==> src/rtl/sd_pkg.sv <==
// Shared types and constants for the SD command engine.
// State encoding, command indices, token and R1 bit layout.
package sd_pkg;

    typedef enum logic [2:0] {
        ST_IDLE,
        ST_CRC,
        ST_CHECK,
        ST_ISSUE,
        ST_XFER
    } state_t;

    localparam logic [5:0] CMD0  = 6'd0;
    localparam logic [5:0] CMD1  = 6'd1;
    localparam logic [5:0] CMD17 = 6'd17;
    localparam logic [5:0] CMD24 = 6'd24;

    localparam logic [7:0] TOKEN = 8'hFE;
    localparam logic [7:0] FILL  = 8'hFF;

    localparam int R1_IDLE    = 0;
    localparam int R1_ILLEGAL = 2;
    localparam int R1_CRC_ERR = 3;

    localparam logic [6:0] CRC7_POLY = 7'h09;

    function automatic logic [7:0] r1_pack(
        input logic idle,
        input logic illegal,
        input logic crc_err
    );
        logic [7:0] r;
        r = '0;
        r[R1_IDLE]    = idle;
        r[R1_ILLEGAL] = illegal;
        r[R1_CRC_ERR] = crc_err;
        return r;
    endfunction

endpackage

==> src/rtl/crc7_byte.sv <==
// One-byte CRC7 step (x^7 + x^3 + 1), MSB of the byte first.
// Purely combinational; the caller holds the running state.
module crc7_byte
    import sd_pkg::*;
(
    input  logic [6:0] crc_in,
    input  logic [7:0] data,
    output logic [6:0] crc_out
);

    logic fb;

    // shift the byte through the LFSR one bit at a time
    always_comb begin
        crc_out = crc_in;
        fb      = 1'b0;
        for (int i = 7; i >= 0; i--) begin
            fb      = crc_out[6] ^ data[i];
            crc_out = {crc_out[5:0], 1'b0};
            if (fb) begin
                crc_out = crc_out ^ CRC7_POLY;
            end
        end
    end

endmodule

==> src/rtl/sd_cmd_engine.sv <==
// SD-over-SPI command engine: checks a command frame, answers
// with R1 and moves one data block between SPI and a local buffer.
module sd_cmd_engine
    import sd_pkg::*;
#(
    parameter int COMMAND_SIZE         = 6,
    parameter int MEMORY_SIZE_IN_BYTES = 64,
    parameter int BLOCK_BYTES          = 32
) (
    input  logic                                    clk,
    input  logic                                    rst_n,
    input  logic [8*COMMAND_SIZE-1:0]               cmd,
    input  logic                                    transfer,
    output logic                                    start,
    output logic                                    op,
    output logic [$clog2(MEMORY_SIZE_IN_BYTES)-1:0] size,
    input  logic                                    done,
    input  logic [$clog2(MEMORY_SIZE_IN_BYTES)-1:0] address,
    input  logic                                    wr,
    input  logic [7:0]                              data_out,
    output logic [7:0]                              data_in,
    input  logic                                    host_we,
    input  logic [$clog2(BLOCK_BYTES)-1:0]          host_addr,
    input  logic [7:0]                              host_wdata,
    output logic [7:0]                              host_rdata,
    output logic [31:0]                             arg,
    output logic [7:0]                              r1,
    output logic                                    busy,
    output logic                                    token_err
);

    localparam int AW = $clog2(MEMORY_SIZE_IN_BYTES);
    localparam int BW = $clog2(BLOCK_BYTES);
    localparam int CW = $clog2(COMMAND_SIZE);

    state_t state;
    state_t state_nxt;

    logic [8*COMMAND_SIZE-1:0] cmd_q;
    logic [CW-1:0]             cnt;
    logic [6:0]                crc_q;
    logic [6:0]                crc_nxt;
    logic [7:0]                crc_byte;

    logic          op_q;
    logic [AW-1:0] size_q;
    logic [7:0]    r1_q;
    logic          idle_q;
    logic [31:0]   arg_q;
    logic          tok_q;

    logic [7:0] mem [BLOCK_BYTES];

    logic          frame_ok;
    logic [5:0]    idx;
    logic [31:0]   frame_arg;
    logic          d_op;
    logic [AW-1:0] d_size;
    logic          d_idle;
    logic          d_ill;
    logic          d_crc_err;
    logic          d_tok_clr;
    logic [7:0]    d_r1;

    logic          spi_wr;
    logic          spi_buf_wr;
    logic          tok_bad;
    logic [BW-1:0] wr_idx;
    logic [BW-1:0] rd_idx;
    logic          in_blk;
    logic          send_on;

    crc7_byte u_crc (
        .crc_in  (crc_q),
        .data    (crc_byte),
        .crc_out (crc_nxt)
    );

    assign idx       = cmd_q[5:0];
    assign frame_arg = {cmd_q[15:8], cmd_q[23:16],
                        cmd_q[31:24], cmd_q[39:32]};
    assign frame_ok  = (cmd_q[7:6] == 2'b01)
                    && cmd_q[8*(COMMAND_SIZE-1)]
                    && (cmd_q[8*COMMAND_SIZE-1 -: 7] == crc_q);

    assign spi_wr     = (state == ST_XFER) && !op_q && wr;
    assign spi_buf_wr = spi_wr && (address != '0)
                     && (address <= AW'(BLOCK_BYTES));
    assign tok_bad    = spi_wr && (address == '0)
                     && (data_out != TOKEN);
    assign wr_idx     = BW'(address - AW'(1));
    assign rd_idx     = BW'(address - AW'(2));
    assign in_blk     = (address >= AW'(2))
                     && (address <= AW'(BLOCK_BYTES + 1));
    assign send_on    = op_q
                     && ((state == ST_ISSUE) || (state == ST_XFER));

    assign host_rdata = mem[host_addr];
    assign op         = op_q;
    assign size       = size_q;
    assign r1         = r1_q;
    assign arg        = arg_q;
    assign token_err  = tok_q;

    // FSM state register; reset aborts any frame in flight
    always_ff @(posedge clk or negedge rst_n) begin
        if (!rst_n) begin
            state <= ST_IDLE;
        end else begin
            state <= state_nxt;
        end
    end

    // FSM next-state: fixed CRC/check/issue pipeline, then wait for done
    always_comb begin
        state_nxt = state;
        unique case (state)
            ST_IDLE: begin
                if (transfer) begin
                    state_nxt = ST_CRC;
                end
            end
            ST_CRC: begin
                if (cnt == CW'(COMMAND_SIZE - 2)) begin
                    state_nxt = ST_CHECK;
                end
            end
            ST_CHECK: state_nxt = ST_ISSUE;
            ST_ISSUE: state_nxt = ST_XFER;
            ST_XFER: begin
                if (done) begin
                    state_nxt = ST_IDLE;
                end
            end
            default: state_nxt = ST_IDLE;
        endcase
    end

    // FSM outputs: go pulse, busy flag and the byte offered to SPI
    always_comb begin
        start = (state == ST_ISSUE);
        busy  = (state != ST_IDLE);
        if (!send_on) begin
            data_in = FILL;
        end else begin
            unique case (1'b1)
                (address == AW'(0)): data_in = r1_q;
                (address == AW'(1)): data_in = TOKEN;
                in_blk:              data_in = mem[rd_idx];
                default:             data_in = FILL;
            endcase
        end
    end

    // pick the command byte the CRC walks over this cycle
    always_comb begin
        crc_byte = '0;
        for (int i = 0; i < COMMAND_SIZE; i++) begin
            if (int'(cnt) == i) begin
                crc_byte = cmd_q[8*i +: 8];
            end
        end
    end

    // latch the frame and run the CRC over the leading bytes
    always_ff @(posedge clk or negedge rst_n) begin
        if (!rst_n) begin
            cmd_q <= '0;
            cnt   <= '0;
            crc_q <= '0;
        end else if (state == ST_IDLE && transfer) begin
            cmd_q <= cmd;
            cnt   <= '0;
            crc_q <= '0;
        end else if (state == ST_CRC) begin
            cnt   <= cnt + CW'(1);
            crc_q <= crc_nxt;
        end
    end

    // decode the checked frame into response and transfer setup
    always_comb begin
        d_op      = 1'b1;
        d_size    = '0;
        d_idle    = idle_q;
        d_ill     = 1'b0;
        d_crc_err = 1'b0;
        d_tok_clr = 1'b0;
        unique case (1'b1)
            !frame_ok: d_crc_err = 1'b1;
            frame_ok && (idx == CMD0): d_idle = 1'b1;
            frame_ok && (idx == CMD1): d_idle = 1'b0;
            frame_ok && (idx == CMD17) && !idle_q: begin
                d_size = AW'(BLOCK_BYTES + 1);
            end
            frame_ok && (idx == CMD24) && !idle_q: begin
                d_op      = 1'b0;
                d_size    = AW'(BLOCK_BYTES);
                d_tok_clr = 1'b1;
            end
            default: d_ill = 1'b1;
        endcase
        d_r1 = r1_pack(d_idle, d_ill, d_crc_err);
    end

    // response registers: set once per frame, token error is sticky
    always_ff @(posedge clk or negedge rst_n) begin
        if (!rst_n) begin
            op_q   <= 1'b0;
            size_q <= '0;
            r1_q   <= r1_pack(1'b1, 1'b0, 1'b0);
            idle_q <= 1'b1;
            arg_q  <= '0;
            tok_q  <= 1'b0;
        end else if (state == ST_CHECK) begin
            op_q   <= d_op;
            size_q <= d_size;
            r1_q   <= d_r1;
            idle_q <= d_idle;
            if (frame_ok) begin
                arg_q <= frame_arg;
            end
            if (d_tok_clr) begin
                tok_q <= 1'b0;
            end
        end else if (tok_bad) begin
            tok_q <= 1'b1;
        end
    end

    // block buffer: SPI write has priority, host write is dropped
    always_ff @(posedge clk) begin
        if (spi_buf_wr) begin
            mem[wr_idx] <= data_out;
        end else if (host_we) begin
            mem[host_addr] <= host_wdata;
        end
    end

endmodule

==> config.mk <==
export PLATFORM = asap7
export DESIGN_NAME = sd_cmd_engine
export DESIGN_NICKNAME = d
export VERILOG_FILES = /design/src/rtl/sd_pkg.sv /design/src/rtl/crc7_byte.sv /design/src/rtl/sd_cmd_engine.sv
export SDC_FILE = /design/constraint.sdc
export NUM_CORES = 1
export LEC_CHECK = 0
export BUFFER_PORTS_ARGS = -buffer_cell BUFx4_ASAP7_75t_R
export CAP_MARGIN = 40
export CORE_MARGIN = 1
export CORE_UTILIZATION = 49
export CORNER = TC
export CTS_CLUSTER_SIZE = 28
export DETAILED_ROUTE_END_ITERATION = 10
export GPL_TIMING_DRIVEN = 0
export PLACE_DENSITY = 0.67
export SLEW_MARGIN = 0
export SYNTH_ARGS = -nofsm -noshare
export SYNTH_HDL_FRONTEND = slang
export SYNTH_HIERARCHICAL = 1
export SYNTH_MINIMUM_KEEP_SIZE = 0
export SYNTH_SLANG_ARGS = --single-unit
export TNS_END_PERCENT = 5
==> constraint.sdc <==
# times in ps, capacitances in fF
create_clock -name clk -period 382 [get_ports clk]
set_input_delay 38.2 -clock clk [delete_from_list [all_inputs] [get_ports clk]]
set_output_delay 38.2 -clock clk [all_outputs]
set_load 1 [all_outputs]
## Word level (Yosys, flattened, before mapping)

Memory sizes are Yosys's and may differ from the RTL's.
Index checks and enable logic that the tools add are counted.

- Add/subtract/negate cells: 3
- Order comparisons: 3
- Eq/ne operators: 21
- Mux-type cells: 41
- Bitwise operators: 16
- Reductions and logical operators: 34

Operator list:

| cell | number |
|---|---|
| two-way mux 8 bit | 8 |
| two-way mux 4 bit | 8 |
| case mux 8 bit (3 select lines) | 1 |
| equality test 3 bit, second input constant | 6 |
| logical AND 1 bit | 17 |
| NOT 2 bit | 8 |
| two-way mux 3 bit | 5 |
| case mux 3 bit (5 select lines) | 1 |
| two-way mux 7 bit | 2 |
| two-way mux 1 bit | 13 |
| equality test 6 x 1 -> 1 bit, second input constant | 2 |
| equality test 6 x 5 -> 1 bit, second input constant | 2 |
| <= comparator 6 bit, second input constant | 2 |
| logical NOT 6 bit | 2 |
| case mux 6 bit (2 select lines) | 1 |
| equality test 3 x 2 -> 1 bit, second input constant | 3 |
| != test 2 bit, second input constant | 4 |
| != test 8 bit, second input constant | 1 |
| OR reduction 8 bit | 1 |
| XOR 1 bit | 8 |
| equality test 7 bit | 1 |
| >= comparator 6 x 2 -> 1 bit, second input constant | 1 |
| logical NOT 3 bit | 2 |
| nonzero test 6 bit | 1 |
| other kinds (14) | 18 |

- Register bits: 105
- Memory bits (writable): 256
- Output and inout bits: 66
- Logic and storage cells: 129
- Memories kept: 1

Memories:

| name | depth | bits a word | rd ports | clocked after memory_dff | wr ports | line | source |
|---|---|---|---|---|---|---|---|
| mem | 32 | 8 | 2 | 0 | 1 | sd_cmd_engine.sv:52 | `logic [7:0] mem [BLOCK_BYTES];` |

## Depth between registers and ports, before layout

Gate-level depths: netlist (run 1).

- Word-level depth: 25
- Mapped depth: 10
- Mapped depth without buffers: 10

## By module

The synthesis (run 1) kept the hierarchy.

By module, submodules not included:

| module | instances | cells each | area each (sq um) | sequential area each (sq um) |
|---|---|---|---|---|
| sd_cmd_engine | 1 | 2491 | 313.470 | 112.558 |
| crc7_byte | 1 | 17 | 2.756 | 0.000 |

## Least setup slack after synthesis (run 1)

Ideal clock, no wire load.

- Path type: input to register
- From: input address[3]
- To: memory mem[17][5]
- Library setup time: 8.7 ps
- Data arrival time: 355.0 ps
- Required time: 373.3 ps
- Slack: 18.3 ps
- Cell stages on the path: 9
- Path buffers: 3
- Cells stage by stage: BUFx6f -> OR5x2 -> XNOR2x1 -> BUFx3 -> OR4x1 -> AOI22x1 -> BUFx3 -> AND3x1 -> AOI21x1

- Word-level cells in the longest chain between the ends: 7
- Elaborated cells between the ends (all ways): 13
- Classes of those cells: add/sub: 1; order compare: 1; mux: 7; reduce/logical: 4

Ends and longest elaborated chain:

| what | line | source |
|---|---|---|
| start: declaration | sd_cmd_engine.sv:18 | `input logic [$clog2(MEMORY_SIZE_IN_BYTES)-1:0] address,` |
| branches (longest 7 deep; another with <= comparator 6 bit) | - |  |
| end: declaration | sd_cmd_engine.sv:52 |  |

Parallel ways; which one is timed is not known.

## Worst setup path in the final report (run 1)

- From: input address[1]
- To: output data_in[2]

- Word-level cells in the longest chain between the ends: 4
- Elaborated cells between the ends (all ways): 9
- Classes of those cells: add/sub: 1; order compare: 2; eq/ne: 1; mux: 2; reduce/logical: 2; memory: 1

Ends and longest elaborated chain:

| what | line | source |
|---|---|---|
| subtractor 5 x 2 -> 5 bit, or another cell as far along | sd_cmd_engine.sv:92 | `assign rd_idx = BW'(address - AW'(2));` |
| memory (32 x 8 bit) / logical AND 1 bit (equally long branches) | - |  |
| case mux 8 bit (3 select lines) (*) | sd_cmd_engine.sv:146 | `unique case (1'b1)` |
| two-way mux 8 bit (*) | sd_cmd_engine.sv:143 | `if (!send_on) begin` |
| end: declaration | sd_cmd_engine.sv:21 | `output logic [7:0] data_in,` |

Mark *: on every way between the ends. The rest lies on a longest branch, timed or not.

==> qor.csv, run 1 <==
metric,value,unit
"flops & latches, synth",356,
Yosys warning total,33,
# setup viols final,64,
setup slack after layout,-34.4,ps
global placement routability congestion,0.756,
Synth area leaders,"DFFHQNx1, DFFASRHQNx1, AOI21x1",
Initial Utilization,0.497,
crit path capture type,primary output,
Final #Nets,3037,
HPWL Detailed,8450,µm
Hold Path Class,in2reg,
Gate Count Post-Synth,2508,
relative slew slack,0.149,
Max-cap violations,0,
M4 Wirelength,1720,µm
Final period util,1.09,
Final Max Tran Viols,0,
worst hold stages,4,
WL final,11300,µm
layout cell share with drive strength beyond 1,0.339,
failing checks,negative setup slack,
Reg2Reg Launch Point,state[0],
Synth top cells by count,"NAND2x1, AOI21x1, DFFHQNx1",
maximum clock rate,2400,MHz
RSZ-0062 raised after global routing,true,
Period minus WS final,416,ps
Post-synth ARST share,0.281,
worst slew pin tran,272,ps
Hold Path Origin,cmd[42],
die height,27.4,µm
Worst VDD drop,0.00602,V
CTS Root Cell,BUFx8,
CTS Buf Count,21,
M3 wire len,5430,µm
Syn-to-layout area delta,16.5,%
drc violations,0,
vias per cell,8.81,
WHS Endpoint,cmd_q[42],
Static Leak,309,nW
CP Data Required Time,344,ps
final antenna-violating net count,0,
core box area,636,µm²
die area,751,µm²
element type at the critical path start,input pin,
Pwr Density,13400,mW/mm²
critical path class,in2out,
die width,27.4,µm
clock skew,6.35,ps
Area after DPL,341,µm²
WL M2,3460,µm
critical path peak fanout,10,
top cell type's share of synthesized area,0.236,
Synth cell types,46,
pre-CTS WS,-82.3,ps
"count leader, synth",NAND2x1,
"CTS clk-pin slew, worst paths",18,ps
Clock Path Buffers,3,
sequential fraction of the synthesis area,0.356,
via count,28203,
Yosys top cell by area,DFFHQNx1,
first-pass GRT wire length,15600,µm
# port buffers,133,
Worst Path Arrival,378,ps
latest clock arrival within the worst-skew pair,97,ps
Detailed Routing Iterations Pass 1,4,
fill count,3422,
initial DRC count,736,
Placed Cells,2981,
Mapped Area,316,µm²
CTS tree,built,
H-tree levels,1,
# IOs,147,
register-to-register path setup slack,-9,ps
Fin. Hold Viols,0,
status,finished with violations,
setup TNS,-530,ps
Finished Layout Cells,3203,
DR WL/cell,3.54,µm
syn_area_per_cell,0.126,µm²
Global Route Usage Sum,0.173,
n_diodes,0,
Worst Reg-to-Reg Cells,9,
largest net degree at the start of global routing,86,
vias in the first global route,24139,
Sink Count,356,
gr ovfl total,0,
prevailing post-synth register cell,DFFHQNx1,
post-route cell area,368,µm²
cell row count,93,
worst r2r dst,mem[18][5],
==> placed cells by master, fill, tap and decap left out, types with 31 or more instances in the layout <==
cell type	n
AOI21x1	274
INVx1	225
AND2x2	39
BUFx2	275
AND4x1	133
DFFHQNx1	256
BUFx4f	31
OA21x2	61
OA211x2	214
AO21x1	139
BUFx3	107
NOR2x1	80
BUFx4	120
TIEHIx1	100
DFFASRHQNx1	100
NAND2x1	274
OR3x1	105
AND3x1	169
==> cells by family after synthesis <==
group,count (synthesis),synth area share
flops,356,0.356
buf+inv,470,0.0893
other cells,2,0.000277
xor+xnor,32,0.0166
compound gates,785,0.283
simple gates,863,0.255
==> critical path, stage by stage <==
cell and delay, ps:
BUFx4 28, BUFx3 33, OR3x1 32, BUFx2 36
INVx1 53, AO21x1 29, AOI221x1 27, AO31x2 32
AO221x1 38, BUFx4f 24
==> per-stage QoR <==
step	hold slack [ps]	util	total power, mW
after floorplan	11.5	-	3.56
after global placement	52.8	0.537	3.92
after detailed placement	53.2	0.537	3.94
after CTS	0.0369	0.574	4.89
after global routing	0.385	0.579	5.05
final	3.27	0.579	4.95
==> state kept, by name, indices dropped and copies added (netlist names) <==
register and cells:
arg 32, cmd_q 48, cnt 3, crc_q 7, mem 256, op 1, r1 3, size 2
state 3, token_err 1
==> power by group <==
part	total, mW	switching, mW	internal, mW
clock	0.858	0.411	0.447
sequential	2.11	0.449	1.66
combinational	1.98	0.942	1.04
==> routing by layer <==
layer,track usage,part of all wire,vias up
M1,-,-,9540
M2,0.362,0.31,15156
M3,0.354,0.48,2915
M4,0.0658,0.15,550
M5,0.0603,0.058,38
M6,0.00222,0.0037,4
M7,0.00118,0.00088,-
==> final cells by class <==
| class | count | area [µm²] | area share |
|---|---|---|---|
| flip-flops and latches | 356 | 113 | 0.306 |
| clock inverters | 8 | 1.02 | 0.00277 |
| plain buffers | 239 | 20.5 | 0.0557 |
| inverters | 230 | 10.1 | 0.0275 |
| repair buffers | 319 | 28.8 | 0.0782 |
| multi-input cells | 1680 | 176 | 0.477 |
| well taps | 233 | 6.79 | 0.0184 |
| tie cells | 109 | 4.77 | 0.0129 |
| clock buffers | 29 | 7.87 | 0.0214 |
==> worst max-delay path by stage <==
| stage | cells past startpoint | from | slack [ps] | endpoint |
|---|---|---|---|---|
| 2_1_floorplan | 9 | address[3] | 18 | mem[17][5] |
| 3_3_place_gp | 11 | address[0] | -85 | data_in[2] |
| 3_5_place_dp | 11 | address[0] | -82 | data_in[2] |
| 5_1_grt | 7 | mem[17][0] | -31 | data_in[0] |
| 4_1_cts | 7 | mem[17][2] | -26 | data_in[2] |
| 6_report | 10 | address[1] | -34 | data_in[2] |
==> repair_timing <==
action / CTS / global route
setup buffers: 51 / 11
gates resized for setup: 85 / 63
endpoints found under the setup margin: 272 / 266
hold buffers: 120 / 4
endpoints found under the hold margin: 102 / 5
pin swaps: 45 / 31
Note: power is estimated with default switching activity, not from simulation.
==> inputs of run 2 (changes only) <==
Settings changed: PLACE_DENSITY 0.67 to 0.69.
==> run 2 against run 1 <==
The run ends with negative hold slack, negative setup slack unresolved. Worst setup slack worse by 2.3 ps. Maximum frequency fell by 0.56%. Sequential power barely moved. Sequential share of layout area barely moved. Non-clock buffer count fell by 4. Register-to-register slack gained 6 ps. Critical path type is now reg2out. Largest cell class unchanged. Highest routed layer unchanged.
==> qor.csv, run 2 (synthesis gave the netlist of run 1 again) <==
metric,value,unit,change
CTS Buf Count,21,,unchanged
critical path class,reg2out,,was in2out
die area,751,µm²,unchanged
Period minus WS final,419,ps,was 416 ps
crit path cell chain,INVx2 > OA211x2 > OA21x2 > OR4x1 > AO32x1 > AO221x1 > BUFx4f,,was BUFx4 > BUFx3 > OR3x1 > BUFx2 > INVx1 > AO21x1 > AOI221x1 > AO31x2 > AO221x1 > BUFx4f
# setup viols final,27,,was 64
initial DRC count,906,,was 736
Clock power frac,0.182,,was 0.173
switch share,0.364,,about the same
Pwr Total,4.98,mW,was 4.95 mW
"CTS clk-pin slew, worst paths",21,ps,was 18 ps
slowest cell on the critical path,DFFHQNx1,,was INVx1
"most common cell after layout, fill and taps aside",NAND2x1,,was BUFx2
Syn-to-layout area delta,16.4,%,was 16.5%
die width,27.4,µm,unchanged
element type at the critical path start,flop,,was input pin
relative slew slack,0.138,,was 0.149
worst slew pin tran,276,ps,was 272 ps
Clock Path Buffers,3,,unchanged
cell row count,93,,unchanged
# IOs,147,,unchanged
Placed Cells,2981,,unchanged
internal power,3.16,mW,was 3.15 mW
combinational fraction of design power,0.393,,was 0.400
Final period util,1.10,,was 1.09
Pwr Density,13500,mW/mm²,was 13400 mW/mm²
vias per cell,8.73,,was 8.81
Fin Hold WS,-0.507,ps,was 3.27 ps
post-route cell area,368,µm²,about the same
Global Route Usage Sum,0.171,,was 0.173
Worst VDD drop,0.00631,V,was 0.00602 V
Worst path depth,7,,was 10
layout cell share with drive strength beyond 1,0.338,,was 0.339
maximum clock rate,2390,MHz,was 2400 MHz
die height,27.4,µm,unchanged
critical path peak fanout,2,,was 10
latest clock arrival within the worst-skew pair,96,ps,was 97 ps
Worst setup endpoint,data_in[0],,was data_in[2]
HPWL Detailed,8410,µm,was 8450 µm
most frequent cells in the layout,"NAND2x1, AOI21x1, BUFx2, DFFHQNx1, INVx1",,"was BUFx2, AOI21x1, NAND2x1, DFFHQNx1, INVx1"
Crit path buffers/inverters,2,,was 5
setup slack after layout,-36.8,ps,was -34.4 ps
CTS Root Cell,BUFx8,,unchanged
Initial Utilization,0.497,,unchanged
Detailed Routing Iterations Pass 1,6,,was 4
Reg2Reg Launch Point,state[1],,was state[0]
H-tree levels,1,,unchanged
via count,27950,,was 28.2k
largest net degree at the start of global routing,94,,was 86
worst setup path startpoint,mem[0][0],,was address[1]
Finished Layout Cells,3200,,was 3203
max reg flops,256,,unchanged
clock skew,8.18,ps,was 6.35 ps
gr ovfl total,0,,unchanged
largest register by flop count,mem,,unchanged
RSZ-0062 raised after global routing,true,,unchanged
DR WL/cell,3.51,µm,was 3.54 µm
status,finished with violations,,unchanged
Sink Count,356,,unchanged
CP Data Required Time,344,ps,about the same
Worst path max stage delay,64,ps,was 53 ps
core box area,636,µm²,unchanged
first-pass GRT wire length,15500,µm,was 15600 µm
crit path capture type,primary output,,unchanged
CTS tree,built,,unchanged
Worst Reg-to-Reg Cells,9,,unchanged
WL final,11200,µm,was 11300 µm
Seq pwr share,0.425,,was 0.427
drc violations,0,,unchanged
vias in the first global route,24198,,was 24.1k
net switching power,1.81,mW,was 1.80 mW
register-to-register path setup slack,-3,ps,was -9 ps
"Core Util, Final",0.579,,about the same
cell class contributing the biggest share of worst-path delay,compound AO/OA/AOI/OAI gates,,was buffers and inverters
Fin. Hold Viols,1,,was 0
n_diodes,0,,unchanged
# port buffers,133,,unchanged
Final #Nets,3033,,was 3037
global placement routability congestion,0.750,,was 0.756
Max-cap violations,0,,unchanged
Final Max Tran Viols,0,,unchanged
failing checks,"negative hold slack, negative setup slack",,was negative setup slack
Static Leak,309,nW,about the same
Area after DPL,341,µm²,unchanged
Worst Path Arrival,381,ps,was 378 ps
final antenna-violating net count,0,,unchanged
Hold Path Class,in2async,,was in2reg
worst r2r dst,mem[6][3],,was mem[18][5]
==> run 2: layer usage <==
layer | track usage | up-vias | wire length [µm]
M5 | 0.0566 | 35 | 616
M4 | 0.0693 | 517 | 1750
M7 | 0.000517 | - | 3
M2 | 0.352 | 14936 | 3300
M3 | 0.357 | 2925 | 5510
M1 | - | 9535 | -
M6 | 0.000410 | 2 | 59
==> run 2: what timing repair did <==
action	4_1_cts	5_1_grt
pin swaps	52	32
endpoints found under the hold margin	91	9
resized for setup	62	69
setup endpoints to repair	273	274
hold buffers	109	9
setup buffers	47	19
==> run 2: power groups by stage <==
stage	combinational (mW)	clock [mW]	sequential, mW
after floorplan	1.52	0	2.05
after detailed placement	1.79	0	2.16
after global routing	2.01	0.934	2.13
after CTS	1.90	0.903	2.11
after global placement	1.76	0	2.16
final	1.96	0.906	2.11
==> run 2: tightest hold or removal path: stages <==
cell,delay [ps]
BUFx2,13
BUFx2,15
BUFx4,71
==> run 2: worst min-delay path by stage <==
stage,to,slack [ps],cells after the start
2_1_floorplan,r1[0],12,0
5_1_grt,cmd_q[16],0.05,4
4_1_cts,cmd_q[32],0.02,4
6_report,arg[28],-0.5,3
3_5_place_dp,mem[16][0],53,1
3_3_place_gp,mem[20][3],53,1
==> run 2: final cells by class <==
type,instances,area [µm²]
Fill cell,3299,268
Multi-Input combinational cell,1680,176
Sequential cell,356,113
Timing Repair Buffer,317,28.7
Buffer,237,19.9
Inverter,230,10.1
Clock buffer,28,8.43
Tap cell,233,6.79
Tie cell,109,4.77
Clock inverter,10,0.962
==> run 2: metrics by stage <==
stage | TNS, ps | setup WS, ps
after detailed placement | -9755 | -75.5
final | -374 | -36.8
after floorplan | 0 | 18.3
after global routing | -629 | -35.5
after CTS | -2375 | -27.7
after global placement | -9525 | -77.4
==> inputs of run 3 (changes only) <==
Settings changed: HOLD_SLACK_MARGIN set to 2.0.
==> run 3 against run 2 <==
The run ends with negative setup slack unresolved. Combinational power up 4%. Count of clock-buffer cells in the layout unchanged. Via count up 0.46%. Critical path depth up 3. Global-route usage up 0.088 points. Largest power group unchanged. First-iteration DRC count down 3.3%. Worst setup slack better by 1.5 ps. Cell count up 0.97%. Die area unchanged. Worst hold slack better by 3.9 ps. Non-clock buffer count up 31. Highest routed layer unchanged. Wire length up 0.29%.
==> qor.csv, run 3 (synthesis gave the netlist of run 1 again) <==
metric,value,unit,change
status,finished with violations,,unchanged
failing checks,negative setup slack,,"was negative hold slack, negative setup slack"
"most common cell after layout, fill and taps aside",BUFx2,,was NAND2x1
Syn-to-layout area delta,17.1,%,was 16.4%
internal power,3.22,mW,was 3.16 mW
die height,27.4,µm,unchanged
initial DRC count,876,,was 906
"CTS clk-pin slew, worst paths",19,ps,was 21 ps
global placement routability congestion,0.750,,unchanged
WL final,11300,µm,was 11200 µm
most frequent cells in the layout,"BUFx2, NAND2x1, AOI21x1, DFFHQNx1, INVx1",,"was NAND2x1, AOI21x1, BUFx2, DFFHQNx1, INVx1"
core box area,636,µm²,unchanged
Seq pwr share,0.418,,was 0.425
net switching power,1.84,mW,was 1.81 mW
die width,27.4,µm,unchanged
Worst Path Arrival,379,ps,was 381 ps
critical path peak fanout,10,,was 2
cell row count,93,,unchanged
Period minus WS final,417,ps,was 419 ps
combinational fraction of design power,0.403,,was 0.393
# IOs,147,,unchanged
relative slew slack,0.126,,was 0.138
latest clock arrival within the worst-skew pair,96,ps,about the same
WL M2,3330,µm,was 3300 µm
layout cell share with drive strength beyond 1,0.345,,was 0.338
Clock power frac,0.179,,was 0.182
CTS Buf Count,21,,unchanged
clock skew,8.61,ps,was 8.18 ps
n_diodes,0,,unchanged
DR WL/cell,3.49,µm,was 3.51 µm
worst setup path startpoint,address[1],,was mem[0][0]
HPWL Detailed,8410,µm,unchanged
largest net degree at the start of global routing,93,,was 94
Final period util,1.09,,was 1.10
worst slew pin tran,280,ps,was 276 ps
drc violations,0,,unchanged
Detailed Routing Iterations Pass 1,6,,unchanged
Worst VDD drop,0.00634,V,was 0.00631 V
# setup viols final,26,,was 27
Pwr Density,13700,mW/mm²,was 13500 mW/mm²
vias per cell,8.69,,was 8.73
Global Route Usage Sum,0.172,,was 0.171
fill count,3273,,was 3299
largest register by flop count,mem,,unchanged
RSZ-0062 raised after global routing,true,,unchanged
max reg flops,256,,unchanged
Hold Path Class,in2async,,unchanged
switch share,0.363,,was 0.364
Area after DPL,341,µm²,unchanged
via count,28078,,was 28.0k
Final Max Tran Viols,0,,unchanged
M3 wire len,5520,µm,was 5510 µm
element type at the critical path start,input pin,,was flop
Placed Cells,2981,,unchanged
M4 Wirelength,1770,µm,was 1750 µm
die area,751,µm²,unchanged
setup slack after layout,-35.2,ps,was -36.8 ps
pre-CTS WS,-75.5,ps,unchanged
Max-cap violations,0,,unchanged
CP Data Required Time,344,ps,about the same
CTS Root Cell,BUFx8,,unchanged
post-route cell area,370,µm²,was 368 µm²
final antenna-violating net count,0,,unchanged
critical path class,in2out,,was reg2out
Initial Utilization,0.497,,unchanged
Sink Count,356,,unchanged
H-tree levels,1,,unchanged
Static Leak,311,nW,was 309 nW
Reg2Reg Launch Point,state[0],,was state[1]
# port buffers,133,,unchanged
Clock Path Buffers,3,,unchanged
crit path capture type,primary output,,unchanged
CTS tree,built,,unchanged
Finished Layout Cells,3231,,was 3200
Final #Nets,3064,,was 3033
vias in the first global route,24436,,was 24.2k
Fin. Hold Viols,0,,was 1
gr ovfl total,0,,unchanged
maximum clock rate,2400,MHz,was 2390 MHz
first-pass GRT wire length,15600,µm,was 15500 µm
-- run 3: cell types whose count changed in the layout (fill, tap and decap cells not counted) --
cell    change
BUFx3       +2
BUFx4f      -2
BUFx2      +31
-- run 3: critical path: stages --
cell	delay, ps
BUFx4	28
BUFx3	35
AND2x2	38
BUFx3	34
OA211x2	45
AOI221x1	26
AOI221x1	32
AO31x2	32
AO221x1	35
BUFx4f	22
-- run 3: path summary, 6_finish.rpt --
check                                  end  slack [ps]  cells after the start
max in group asynchronous            r1[0]         249                      3
worst min register to register  mem[16][2]          53                      1
worst max register to register   mem[6][3]          -3                      9
min in group clk                  state[0]           4                      3
worst min-delay path             cmd_q[32]           3                      3
worst max-delay path            data_in[2]         -35                     10
-- run 3: routing by layer --
| metal | vias to the layer above | track usage | part of all wire |
|---|---|---|---|
| M1 | 9595 | - | - |
| M2 | 15065 | 0.354 | 0.30 |
| M3 | 2888 | 0.360 | 0.49 |
| M4 | 506 | 0.0692 | 0.16 |
| M5 | 20 | 0.0566 | 0.055 |
| M6 | 4 | 0.000410 | 0.0016 |
| M7 | - | 0.000517 | 0.00053 |
-- run 3: repair_timing --
| action | CTS | global route |
|---|---|---|
| pin swaps | 52 | 32 |
| setup buffers | 47 | 19 |
| gates resized for setup | 62 | 67 |
| setup endpoints to repair | 273 | 274 |
| hold buffers | 148 | 1 |
| hold endpoints to repair | 105 | 1 |
-- run 3: stage by stage --
step	power (mW)	setup TNS, ps	util	hold slack [ps]
floorplan	3.56	0	-	11.5
global placement	3.92	-9525	0.537	53.0
detailed placement	3.94	-9755	0.537	53.2
CTS	4.99	-2375	0.577	2.31
global route	5.16	-639	0.582	3.79
finish	5.06	-376	0.582	3.40
-- run 3: cell type report --
class                      instances  area (µm²)  area share
timing repair buffer             348        31.0      0.0836
tie                              109        4.77      0.0129
inverter                         230        10.1      0.0274
multi-input combinational       1680         176       0.475
buffer                           237        19.9      0.0537
tap                              233        6.79      0.0184
clock buffer                      28        8.43      0.0228
sequential                       356         113       0.304
clock inverter                    10       0.962     0.00260
-- run 3: power groups by stage --
| stage | combinational (mW) | clock [mW] | sequential, mW |
|---|---|---|---|
| after floorplan | 1.52 | 0 | 2.05 |
| after global placement | 1.76 | 0 | 2.16 |
| after detailed placement | 1.79 | 0 | 2.16 |
| after CTS | 1.97 | 0.903 | 2.11 |
| after global routing | 2.09 | 0.934 | 2.13 |
| final | 2.04 | 0.908 | 2.11 |
